[config.mk]
export PLATFORM = ihp-sg13g2
export DESIGN_NAME = mips_pc_sequencer
export DESIGN_NICKNAME = d
export VERILOG_FILES = /design/src/rtl/mips_pc_sequencer.sv
export SDC_FILE = /design/constraint.sdc
export NUM_CORES = 1
export LEC_CHECK = 0
export BUFFER_PORTS_ARGS = -buffer_cell sg13g2_buf_2
export CORE_MARGIN = 25
export CORE_UTILIZATION = 24
export CTS_CLUSTER_SIZE = 6
export DETAILED_ROUTE_END_ITERATION = 7
export SYNTH_ARGS = -nofsm -noshare
export SYNTH_HDL_FRONTEND = slang
export SYNTH_SLANG_ARGS = --single-unit
[constraint.sdc]
create_clock -name clk -period 4.25 [get_ports clk]
set_input_delay 0.6375 -clock clk [delete_from_list [all_inputs] [get_ports clk]]
set_output_delay 0.6375 -clock clk [all_outputs]
set_load 0.01 [all_outputs]
[src/rtl/mips_pc_sequencer.sv]
// Program-counter sequencer: PC register, next-PC selection (sequential/branch/j/jr),
// stall hold and a BOOT/RUN/HALT exception FSM with latched cause, EPC and double-fault detection.
module mips_pc_sequencer #(
  parameter int unsigned       ADDR_W       = 32,
  parameter logic [ADDR_W-1:0] RESET_VECTOR = 'h0040_0000,
  parameter logic [ADDR_W-1:0] EXC_VECTOR   = 'h0040_0180,
  parameter int unsigned       N_EXC        = 3,
  parameter bit                HALT_ON_EXC  = 1'b1,
  localparam int unsigned      CW           = $clog2(N_EXC + 1)
) (
  input  logic              clk,
  input  logic              rst_n,
  input  logic              i_stall,
  input  logic              i_branch_taken,
  input  logic [ADDR_W-1:0] i_imm32,
  input  logic              i_jump,
  input  logic [25:0]       i_inst_index,
  input  logic              i_jr,
  input  logic [ADDR_W-1:0] i_jr_target,
  input  logic [N_EXC-1:0]  i_exc_req,
  input  logic              i_exc_ack,
  input  logic              i_resume,
  output logic [ADDR_W-1:0] o_pc,
  output logic [ADDR_W-1:0] o_pc_plus4,
  output logic              o_pc_valid,
  output logic              o_halted,
  output logic              o_exc_valid,
  output logic              o_exc_pending,
  output logic [CW-1:0]     o_exc_cause,
  output logic [ADDR_W-1:0] o_epc
);

  typedef enum logic [1:0] {
    BOOT = 2'd0,
    RUN  = 2'd1,
    HALT = 2'd2
  } state_t;

  localparam logic [ADDR_W-1:0] LOW_MASK  = ADDR_W'(28'hFFF_FFFF);
  localparam logic [ADDR_W-1:0] FOUR      = ADDR_W'(4);
  localparam logic [CW-1:0]     MISALIGN  = CW'(N_EXC);

  state_t            r_state;
  state_t            w_nextState;
  logic [ADDR_W-1:0] r_pc;
  logic [ADDR_W-1:0] r_epc;
  logic [CW-1:0]     r_excCause;
  logic              r_excPending;
  logic              r_excValid;

  logic [ADDR_W-1:0] w_pcPlus4;
  logic [ADDR_W-1:0] w_branchTgt;
  logic [ADDR_W-1:0] w_jumpTgt;
  logic [ADDR_W-1:0] w_nextPc;
  logic [CW-1:0]     w_hwCause;
  logic [CW-1:0]     w_excCode;
  logic              w_hwExc;
  logic              w_misalignJr;
  logic              w_take;
  logic              w_doubleFault;
  logic              w_toHalt;
  logic              w_resumeNow;

  assign w_pcPlus4   = r_pc + FOUR;
  assign w_branchTgt = w_pcPlus4 + (i_imm32 << 2);
  assign w_jumpTgt   = (w_pcPlus4 & ~LOW_MASK) | ADDR_W'({i_inst_index, 2'b00});

  // Lowest-numbered external request wins; misaligned jr only counts when no external request.
  always_comb begin
    w_hwCause = '0;
    for (int i = N_EXC - 1; i >= 0; i--) begin
      if (i_exc_req[i]) w_hwCause = CW'(i);
    end
  end

  assign w_hwExc       = |i_exc_req;
  assign w_misalignJr  = i_jr & (i_jr_target[1:0] != 2'b00);
  assign w_excCode     = w_hwExc ? w_hwCause : MISALIGN;
  assign w_take        = (r_state == RUN) & (w_hwExc | w_misalignJr);
  assign w_doubleFault = w_take & r_excPending & ~i_exc_ack;
  assign w_toHalt      = w_take & (HALT_ON_EXC | w_doubleFault);
  assign w_resumeNow   = (r_state == HALT) & i_resume;

  always_ff @(posedge clk or negedge rst_n) begin
    if (!rst_n) r_state <= BOOT;
    else        r_state <= w_nextState;
  end

  always_comb begin
    w_nextState = r_state;
    w_nextPc    = r_pc;
    case (r_state)
      BOOT: w_nextState = RUN;
      RUN: begin
        if (w_take) begin
          if (w_toHalt) w_nextState = HALT;
          else          w_nextPc    = EXC_VECTOR;
        end else if (i_stall) begin
          w_nextPc = r_pc;
        end else if (i_jr) begin
          w_nextPc = i_jr_target;
        end else if (i_jump) begin
          w_nextPc = w_jumpTgt;
        end else if (i_branch_taken) begin
          w_nextPc = w_branchTgt;
        end else begin
          w_nextPc = w_pcPlus4;
        end
      end
      HALT: begin
        if (i_resume) begin
          w_nextState = RUN;
          w_nextPc    = r_epc + FOUR;
        end
      end
      default: w_nextState = BOOT;
    endcase
  end

  // A new exception outranks a same-cycle acknowledge, so pending stays set.
  always_ff @(posedge clk or negedge rst_n) begin
    if (!rst_n) begin
      r_pc         <= RESET_VECTOR;
      r_epc        <= '0;
      r_excCause   <= '0;
      r_excPending <= 1'b0;
      r_excValid   <= 1'b0;
    end else begin
      r_pc       <= w_nextPc;
      r_excValid <= w_take;
      if (w_take) begin
        r_epc        <= r_pc;
        r_excCause   <= w_excCode;
        r_excPending <= 1'b1;
      end else if (w_resumeNow || i_exc_ack) begin
        r_excPending <= 1'b0;
      end
    end
  end

  assign o_pc          = r_pc;
  assign o_pc_plus4    = w_pcPlus4;
  assign o_pc_valid    = (r_state == RUN);
  assign o_halted      = (r_state == HALT);
  assign o_exc_valid   = r_excValid;
  assign o_exc_pending = r_excPending;
  assign o_exc_cause   = r_excCause;
  assign o_epc         = r_epc;

endmodule

# Word level (Yosys, flattened, before mapping)

Cells that the tools add are included.

Bits in registers: 70
Bits of input ports: 101
Logic and storage cells: 44

Add/subtract/negate cells: 3
Eq/ne operators: 6
Mux-type cells: 16
Bitwise gates (word level): 5
Reductions and logical operators: 8

Operators by type and width:

| kind                                                                   | count |
|---|---|
| 32-bit two-way mux                                                     | 6 |
| 32-bit by 3-bit adder with 32-bit output (second input constant)       | 2 |
| 32-bit one-hot mux with 2 select lines                                 | 1 |
| 32-bit adder                                                           | 1 |
| 32-bit by 28-bit bitwise OR with 32-bit output                         | 1 |
| 2-bit two-way mux                                                      | 6 |
| 2-bit != test (second input constant)                                  | 3 |
| 2-bit one-hot mux with 3 select lines                                  | 1 |
| 2-bit nonzero test                                                     | 3 |
| 4-bit AND reduction                                                    | 1 |
| 1-bit bitwise AND                                                      | 3 |
| 3-bit OR reduction                                                     | 1 |
| 2-bit by 1-bit equality test with 1-bit output (second input constant) | 1 |
| 2-bit equality test (second input constant)                            | 1 |
| 2-bit logical NOT                                                      | 1 |
| 1-bit two-way mux                                                      | 2 |
| 2-bit by 1-bit != test with 1-bit output (second input constant)       | 1 |
| 2-bit AND reduction                                                    | 1 |
| 1-bit logical OR                                                       | 1 |
| 1-bit bitwise OR                                                       | 1 |

# Logic depth before layout (Yosys ltp)

Gate-level depths: netlist (run 1).

Word-level depth: 8
Mapped depth: 21

# Worst setup path before layout (run 1)

Ideal clock, no wire load.

Path kind: input -> register
Start: in i_imm32[0]
End: reg r_pc[31] (netlist: o_pc[31])
Arrival: 3.029 ns
Required time: 4.122 ns
Setup slack: 1.092 ns
Cell stages on the path: 19
Path buffers: 1
Path through: buf_1 -> o21ai_1 -> nor2b_1 -> a221oi_1 -> or4_1 -> and4_1 -> a22oi_1 -> nor3_1 -> a221oi_1 -> a21o_1 -> a22oi_1 -> or2_1 -> a221oi_1 -> a221oi_1 -> a221oi_1 -> a21o_1 -> nand4_1 -> xnor2_1 -> o21ai_1

Cells in the longest elaborated chain, start to end: 7

Ends and longest elaborated chain:

| element                                | line | RTL |
|---|---|---|
| start, declared                        | 15   | `input logic [ADDR_W-1:0] i_imm32,` |
| 32-bit adder                           | 65   | `assign w_branchTgt = w_pcPlus4 + (i_imm32 << 2);` |
| 32-bit two-way mux                     | 104  | `end else if (i_branch_taken) begin` |
| 32-bit two-way mux                     | 102  | `end else if (i_jump) begin` |
| 32-bit two-way mux                     | 100  | `end else if (i_jr) begin` |
| 32-bit two-way mux                     | 98   | `end else if (i_stall) begin` |
| 32-bit two-way mux                     | 95   | `if (w_take) begin` |
| 32-bit one-hot mux with 2 select lines | 92   | `case (r_state)` |
| end signal, assigned                   | 129  | `r_pc <= w_nextPc;` |
| end, declared                          | 45   | `logic [ADDR_W-1:0] r_pc;` |

No other way between the ends. The select of a mux whose other input is x is not followed.
A chain may end at the register's enable or synchronous reset.

# Worst setup path in the final report (run 1)

Start: reg r_pc[9] (netlist: o_pc[9])
End: reg r_pc[31] (netlist: o_pc[31])

Cells in the longest elaborated chain, start to end: 8

Ends and longest elaborated chain:

| element                                      | line | RTL |
|---|---|---|
| 32-bit by 3-bit adder with 32-bit output (*) | 64   | `assign w_pcPlus4 = r_pc + FOUR;` |
| 32-bit adder                                 | 65   |  |
| 32-bit two-way mux                           | 104  |  |
| 32-bit two-way mux (*)                       | 102  |  |
| 32-bit two-way mux (*)                       | 100  |  |
| 32-bit two-way mux (*)                       | 98   |  |
| 32-bit two-way mux (*)                       | 95   |  |
| 32-bit one-hot mux with 2 select lines (*)   | 92   |  |

Every way passes the cells marked *; elsewhere a longest branch is shown, timed or not. The select of a mux whose other input is x is not followed.

==> impl_metrics.tcl, run 1 <==
set metrics [dict create \
    status "complete, but fails checks" \
    violations "fanout limit" \
    dr_total_vias 7770 \
    p_seq_share_pct 34.6 \
    fin_area_sq_um 15300 \
    grt_setup_unrepaired "no" \
    power_switching_mw 1.65 \
    diodes 0 \
    drc 0 \
    slowest_stage "nand4_1" \
    hold_path.class "flop to flop" \
    grt_max_degree 17 \
    dp_cells 1198 \
    grt-ovfl-total 0 \
    powerDensity_nw_per_um2 288 \
    clk_latency_ns 0.30 \
    switching_share_pct 37.4 \
    ant_nets 0 \
    avgSynthCellArea_sq_um 12.8 \
    io_pins 203 \
    hold_viol 0 \
    clockBufferDepth 2 \
    postCtsSetupRepairBufs 0 \
    die_h_um 281 \
    worst-slew-pin-transition_ns 0.470 \
    wl_per_cell_um 32.5 \
    metal2Wirelength_um 20200 \
    ctsResizeCount 0 \
    fin_crit_sh_pct 87.3 \
    drv_fanout 1 \
    path_class "flop to flop" \
    wl_metal3_um 18200 \
    wl_metal4_um 1380 \
    dpl.hpwl_um 33900 \
    synth-seq-cells 70 \
    critPathLaunchType "flop" \
    cp-end-kind "flop" \
    cts-root-buf "buf_8" \
    slew_headroom_pct 81.3 \
    drt-initial-drc-count 507 \
    p_leak_nw 2370 \
    routed_wl_um 39800 \
    yosysWarnings 1 \
    fp.dieArea_sq_um 79000 \
    final_cells 1225 \
    fin_nets 1318 \
    n_fill_cell 3647 \
    drive_gt1_share_pct 18.2 \
    cts_sinks 70 \
    fmax_ghz 0.269 \
    grt_pass1_vias 7668 \
    synth_nets 1100 \
    maxSlewViolCount 0 \
    setup_tns_ns 0 \
    final_common_cell "buf_2" \
    synth_area_sq_um 12800 \
    crit_top_cell "nand4_1" \
    critPathMaxStageDelay_ns 0.30 \
    synth_cell_types 33 \
    postCtsHoldBufs 0 \
    pwr-share-comb_pct 46.9 \
    crit_chain "nand4_1 > nor2_2 > and4_1 > nand4_1 > nor3_2 > and2_2 > nand2_1 > xnor2_1 > buf_1 > nand4_1 > nand3_1 > or2_1 > a221oi_1 > a221oi_1 > a221oi_1 > a21o_1 > nand4_1 > xnor2_1 > o21ai_1" \
    worstPathRequired_ns 4.41 \
    maxCapViolations 0 \
    numCtsBuffers 17 \
    areaGrowthSynthToFinish_pct 19.5 \
    num_tap_cells 0 \
    first_pass_iters 5 \
    clk_pin_slew_ns 0.03 \
    worst_ep_arrival_time_ns 3.87 \
    layout_common_cells "buf_2, nand2_1, o21ai_1" \
    grt_usage_pct 6.44 \
    netlist_instances 999 \
    fin_total_pwr_mw 4.41 \
    final.setup_skew_ns 0.0101 \
    vdd_drop_max_mv 3.36 \
    clockPowerShare_pct 18.5 \
    finalSetupViolations 0 \
    dpl_cell_area_sq_um 14500 \
    internal_power_mw 2.75 \
    gp_congestion 0.560 \
    core-area_sq_um 52300 \
    grt_first_pass_wirelength_um 58000 \
    port_buffers 200 \
    cts_max_level 4 \
    cts_tree "done" \
    cp_max_fo 8 \
    rows 60 \
    drt-vias-per-instance 6.34 \
    rrSetupSlack_ns 0.54 \
    seq_area_frac_synth_pct 26.8 \
    fin_crit_ns 3.71 \
    antenna_found_initial 0 \
    start_util_pct 24.5 \
    die_x_um 281 \
]
-- critical path: cells and delay by family, from the launching register on --
kind	cells	cell delay [ns]
XOR/XNOR	2	0.30
AO/OA/AOI/OAI	5	0.91
AND/OR/NAND/NOR	11	1.93
buffers and inverters	1	0.17
flip-flops	1	0.26
-- power by group through the flow --
stage	Clock, mW	Combinational, mW	Sequential, mW
6_report	0.815	2.06	1.53
5_1_grt	0.861	2.29	1.56
4_1_cts	0.830	2.08	1.52
3_5_place_dp	0	2.07	1.53
3_3_place_gp	0	2.05	1.52
2_1_floorplan	0	1.35	1.49
-- cell type report --
class	count	area, sq um	share of cell area (%)
inverters	44	240	1.56
multi-input cells	797	8400	54.8
flip-flops and latches	70	3430	22.4
clock buffers	17	749	4.89
repair buffers	287	2450	16.0
clock inverters	10	54.4	0.355
-- per-stage QoR --
stage	util (%)	setup WS (ns)	hold WS, ns
after floorplan	-	1.09	0.254
after global placement	27.8	0.359	0.266
after detailed placement	27.8	0.259	0.278
after CTS	29.3	0.514	0.286
after global routing	29.3	0.169	0.294
final	29.3	0.539	0.289
-- kinds of logic (layout without fill, tap and decap cells) --
kind of cell | Yosys count | after routing | share of synthesized area, %
and+or+nand+nor | 408 | 408 | 28.0
xor gates and xnor gates | 109 | 109 | 12.3
muxes | 54 | 54 | 7.64
AOI/OAI and AO/OA | 226 | 226 | 17.5
DFF | 70 | 70 | 26.8
buffers and inverters | 132 | 358 | 7.71
-- flip-flops by register name, indices dropped and copies added (netlist names) --
register,count
r_state,2
o_exc_valid,1
o_exc_pending,1
o_exc_cause,2
o_pc,32
o_epc,32
-- routing by layer --
metal	share of wire, %	vias to the layer above	track usage [%]
Metal4	3.5	5	0.139
Metal1	-	3934	-
Metal5	0.048	-	0
Metal2	51	3615	15.4
Metal3	46	216	10.7
-- cells in the mapped netlist (all sizes together) --
library cell | number | area [sq um]
a22oi | 14 | 152
or3 | 2 | 25.4
nand3b | 6 | 76.2
and2 | 23 | 210
xnor2 | 70 | 1020
nand4 | 22 | 240
o21ai | 104 | 943
buf | 88 | 749
a221oi | 19 | 276
and3 | 10 | 127
dfrbpq | 70 | 3430
a21oi | 71 | 644
or2 | 17 | 154
xor2 | 39 | 566
nor2b | 9 | 81.6
or4 | 5 | 72.6
a21o | 18 | 229
nand2b | 15 | 136
and4 | 14 | 203
nand2 | 128 | 929
inv | 44 | 240
nor4 | 10 | 120
nand3 | 47 | 426
mux2 | 54 | 980
nor3 | 31 | 288
nor2 | 69 | 504
-- worst paths after layout --
| check | start | depth (start not counted) | endpoint |
|---|---|---|---|
| setup / recovery | o_pc[9] | 19 | o_pc[31] |
| hold / removal | r_state[0] | 1 | r_state[0] |
| setup reg to reg | o_pc[9] | 19 | o_pc[31] |
| hold reg to reg | r_state[0] | 1 | r_state[0] |
| max in group asynchronous | rst_n | 5 | o_epc[9] |
| min in group asynchronous | rst_n | 2 | o_pc[31] |
Note: power is estimated with default switching activity, not from simulation.
==> run 2, diff against run 1 <==
--- a/config.mk
+++ b/config.mk
@@ -7,7 +7,7 @@
 export LEC_CHECK = 0
 export BUFFER_PORTS_ARGS = -buffer_cell sg13g2_buf_2
 export CORE_MARGIN = 25
-export CORE_UTILIZATION = 24
+export CORE_UTILIZATION = 30
 export CTS_CLUSTER_SIZE = 6
 export DETAILED_ROUTE_END_ITERATION = 7
 export SYNTH_ARGS = -nofsm -noshare
==> run 2 against run 1 <==
The flow still finishes with violations (fanout limit). Wire length fell by 6.4%. Core utilization is 7.1 points higher. Clock skew is 0.0028 ns higher. First-iteration DRC count increased by 6.5%. Setup slack lost 0.0053 ns. Non-clock buffer count shrank 1. Die area fell by 17%. Critical path depth unchanged. Critical endpoint unchanged.
==> impl_metrics.tcl, run 2 (synthesis results as in run 1) <==
set metrics [dict create \
    drive_gt1_share_pct 18.1 \
    cts_sinks 70 \
    powerDensity_nw_per_um2 286 \
    critical-path-top-delay-family "compound AO/OA/AOI/OAI gates" \
    grt_pass1_vias 7669 \
    violations "fanout limit" \
    worstPathRequired_ns 4.41 \
    port_buffers 200 \
    cts_max_level 4 \
    worst_ep_arrival_time_ns 3.87 \
    hold_viol 0 \
    first_pass_iters 4 \
    maxCapViolations 0 \
    ant_nets 0 \
    fmax_ghz 0.269 \
    cts_tree "done" \
    postCtsSetupRepairBufs 0 \
    cp_max_fo 7 \
    final.setup_skew_ns 0.0128 \
    worst-slew-pin-transition_ns 0.465 \
    n_fill_cell 2836 \
    grt_max_degree 17 \
    vdd_drop_max_mv 5.16 \
    crit_chain "buf_1 > and4_1 > nand4_1 > mux2_1 > a22oi_1 > o21ai_1 > a22oi_1 > nor3_1 > a221oi_1 > a21o_1 > a22oi_1 > or2_1 > a221oi_1 > a221oi_1 > a221oi_1 > a21o_1 > nand4_1 > xnor2_1 > o21ai_1" \
    areaGrowthSynthToFinish_pct 19.5 \
    fin_area_sq_um 15300 \
    clockBufferDepth 2 \
    numCtsBuffers 17 \
    multi_input_area_sq_um 8400 \
    grt_first_pass_wirelength_um 55300 \
    routed_wl_um 37300 \
    cts-root-buf "buf_8" \
    layout_common_cells "buf_2, nand2_1, o21ai_1" \
    fin_crit_sh_pct 87.4 \
    wl_per_cell_um 30.5 \
    p_leak_nw 1730 \
    rows 54 \
    start_util_pct 30.5 \
    fin_nets 1317 \
    slew_headroom_pct 81.5 \
    dpl_cell_area_sq_um 14500 \
    dr_total_vias 7619 \
    postCtsHoldBufs 0 \
    clk_latency_ns 0.30 \
    path_class "flop to flop" \
    grt_setup_unrepaired "no" \
    num_tap_cells 0 \
    fp.dieArea_sq_um 65900 \
    core-area_sq_um 42000 \
    seq_area_sq_um 3430 \
    setup_tns_ns 0 \
    diodes 0 \
    hold_ws_ns 0.287 \
    drc 0 \
    critPathLaunchType "flop" \
    worst-path-buf-inv 1 \
    maxSlewViolCount 0 \
    dpl.hpwl_um 31300 \
    crit_top_cell "a221oi_1" \
    fin_util_pct 36.4 \
    antenna_found_initial 0 \
    drt-vias-per-instance 6.22 \
    drv_fanout 1 \
    drt-initial-drc-count 540 \
    fin_total_pwr_mw 4.37 \
    io_pins 203 \
    ctsResizeCount 0 \
    clk_pin_slew_ns 0.03 \
    final_common_cell "buf_2" \
    hold_path.class "flop to flop" \
    die_x_um 257 \
    fin_crit_ns 3.72 \
    gp_congestion 0.565 \
    grt-ovfl-total 0 \
    die_h_um 257 \
    cp-end-kind "flop" \
    status "complete, but fails checks" \
    grt_usage_pct 7.38 \
    slowest_stage "nand4_1" \
    critPathMaxStageDelay_ns 0.33 \
    finalSetupViolations 0 \
]
run 2: final timing paths:
check                                   to  depth (start not counted)  slack (ns)  startpoint
worst max-delay path              o_pc[31]                         19        0.53     o_pc[8]
worst min-delay path            r_state[0]                          1        0.29  r_state[0]
worst max register to register    o_pc[31]                         19        0.53     o_pc[8]
worst min register to register  r_state[0]                          1        0.29  r_state[0]
max in group asynchronous         o_pc[20]                          5        2.60       rst_n
min in group asynchronous       r_state[1]                          1        0.58       rst_n
run 2: metrics by stage:
stage,setup slack (ns),std cells
5_1_grt,0.141,1224
6_report,0.534,1224
3_3_place_gp,0.433,1197
2_1_floorplan,1.09,999
3_5_place_dp,0.348,1197
4_1_cts,0.546,1224
run 2: cell type report:
cell class,count,area share (%)
repair buffers,286,15.9
inverters,44,1.56
multi-input cells,797,54.9
clock inverters,10,0.355
flip-flops and latches,70,22.4
clock buffers,17,4.89
run 2: layer usage:
layer,vias up,wire length [um],track usage (%)
Metal1,3927,-,-
Metal2,3529,19700,18.2
Metal3,163,16800,11.9
Metal4,0,790,0
Metal5,-,0,0
run 2: where the power goes:
part / internal, mW / switching [mW]
clock network: 0.570 / 0.242
registers: 1.29 / 0.233
logic: 0.897 / 1.14
total: 2.76 / 1.62
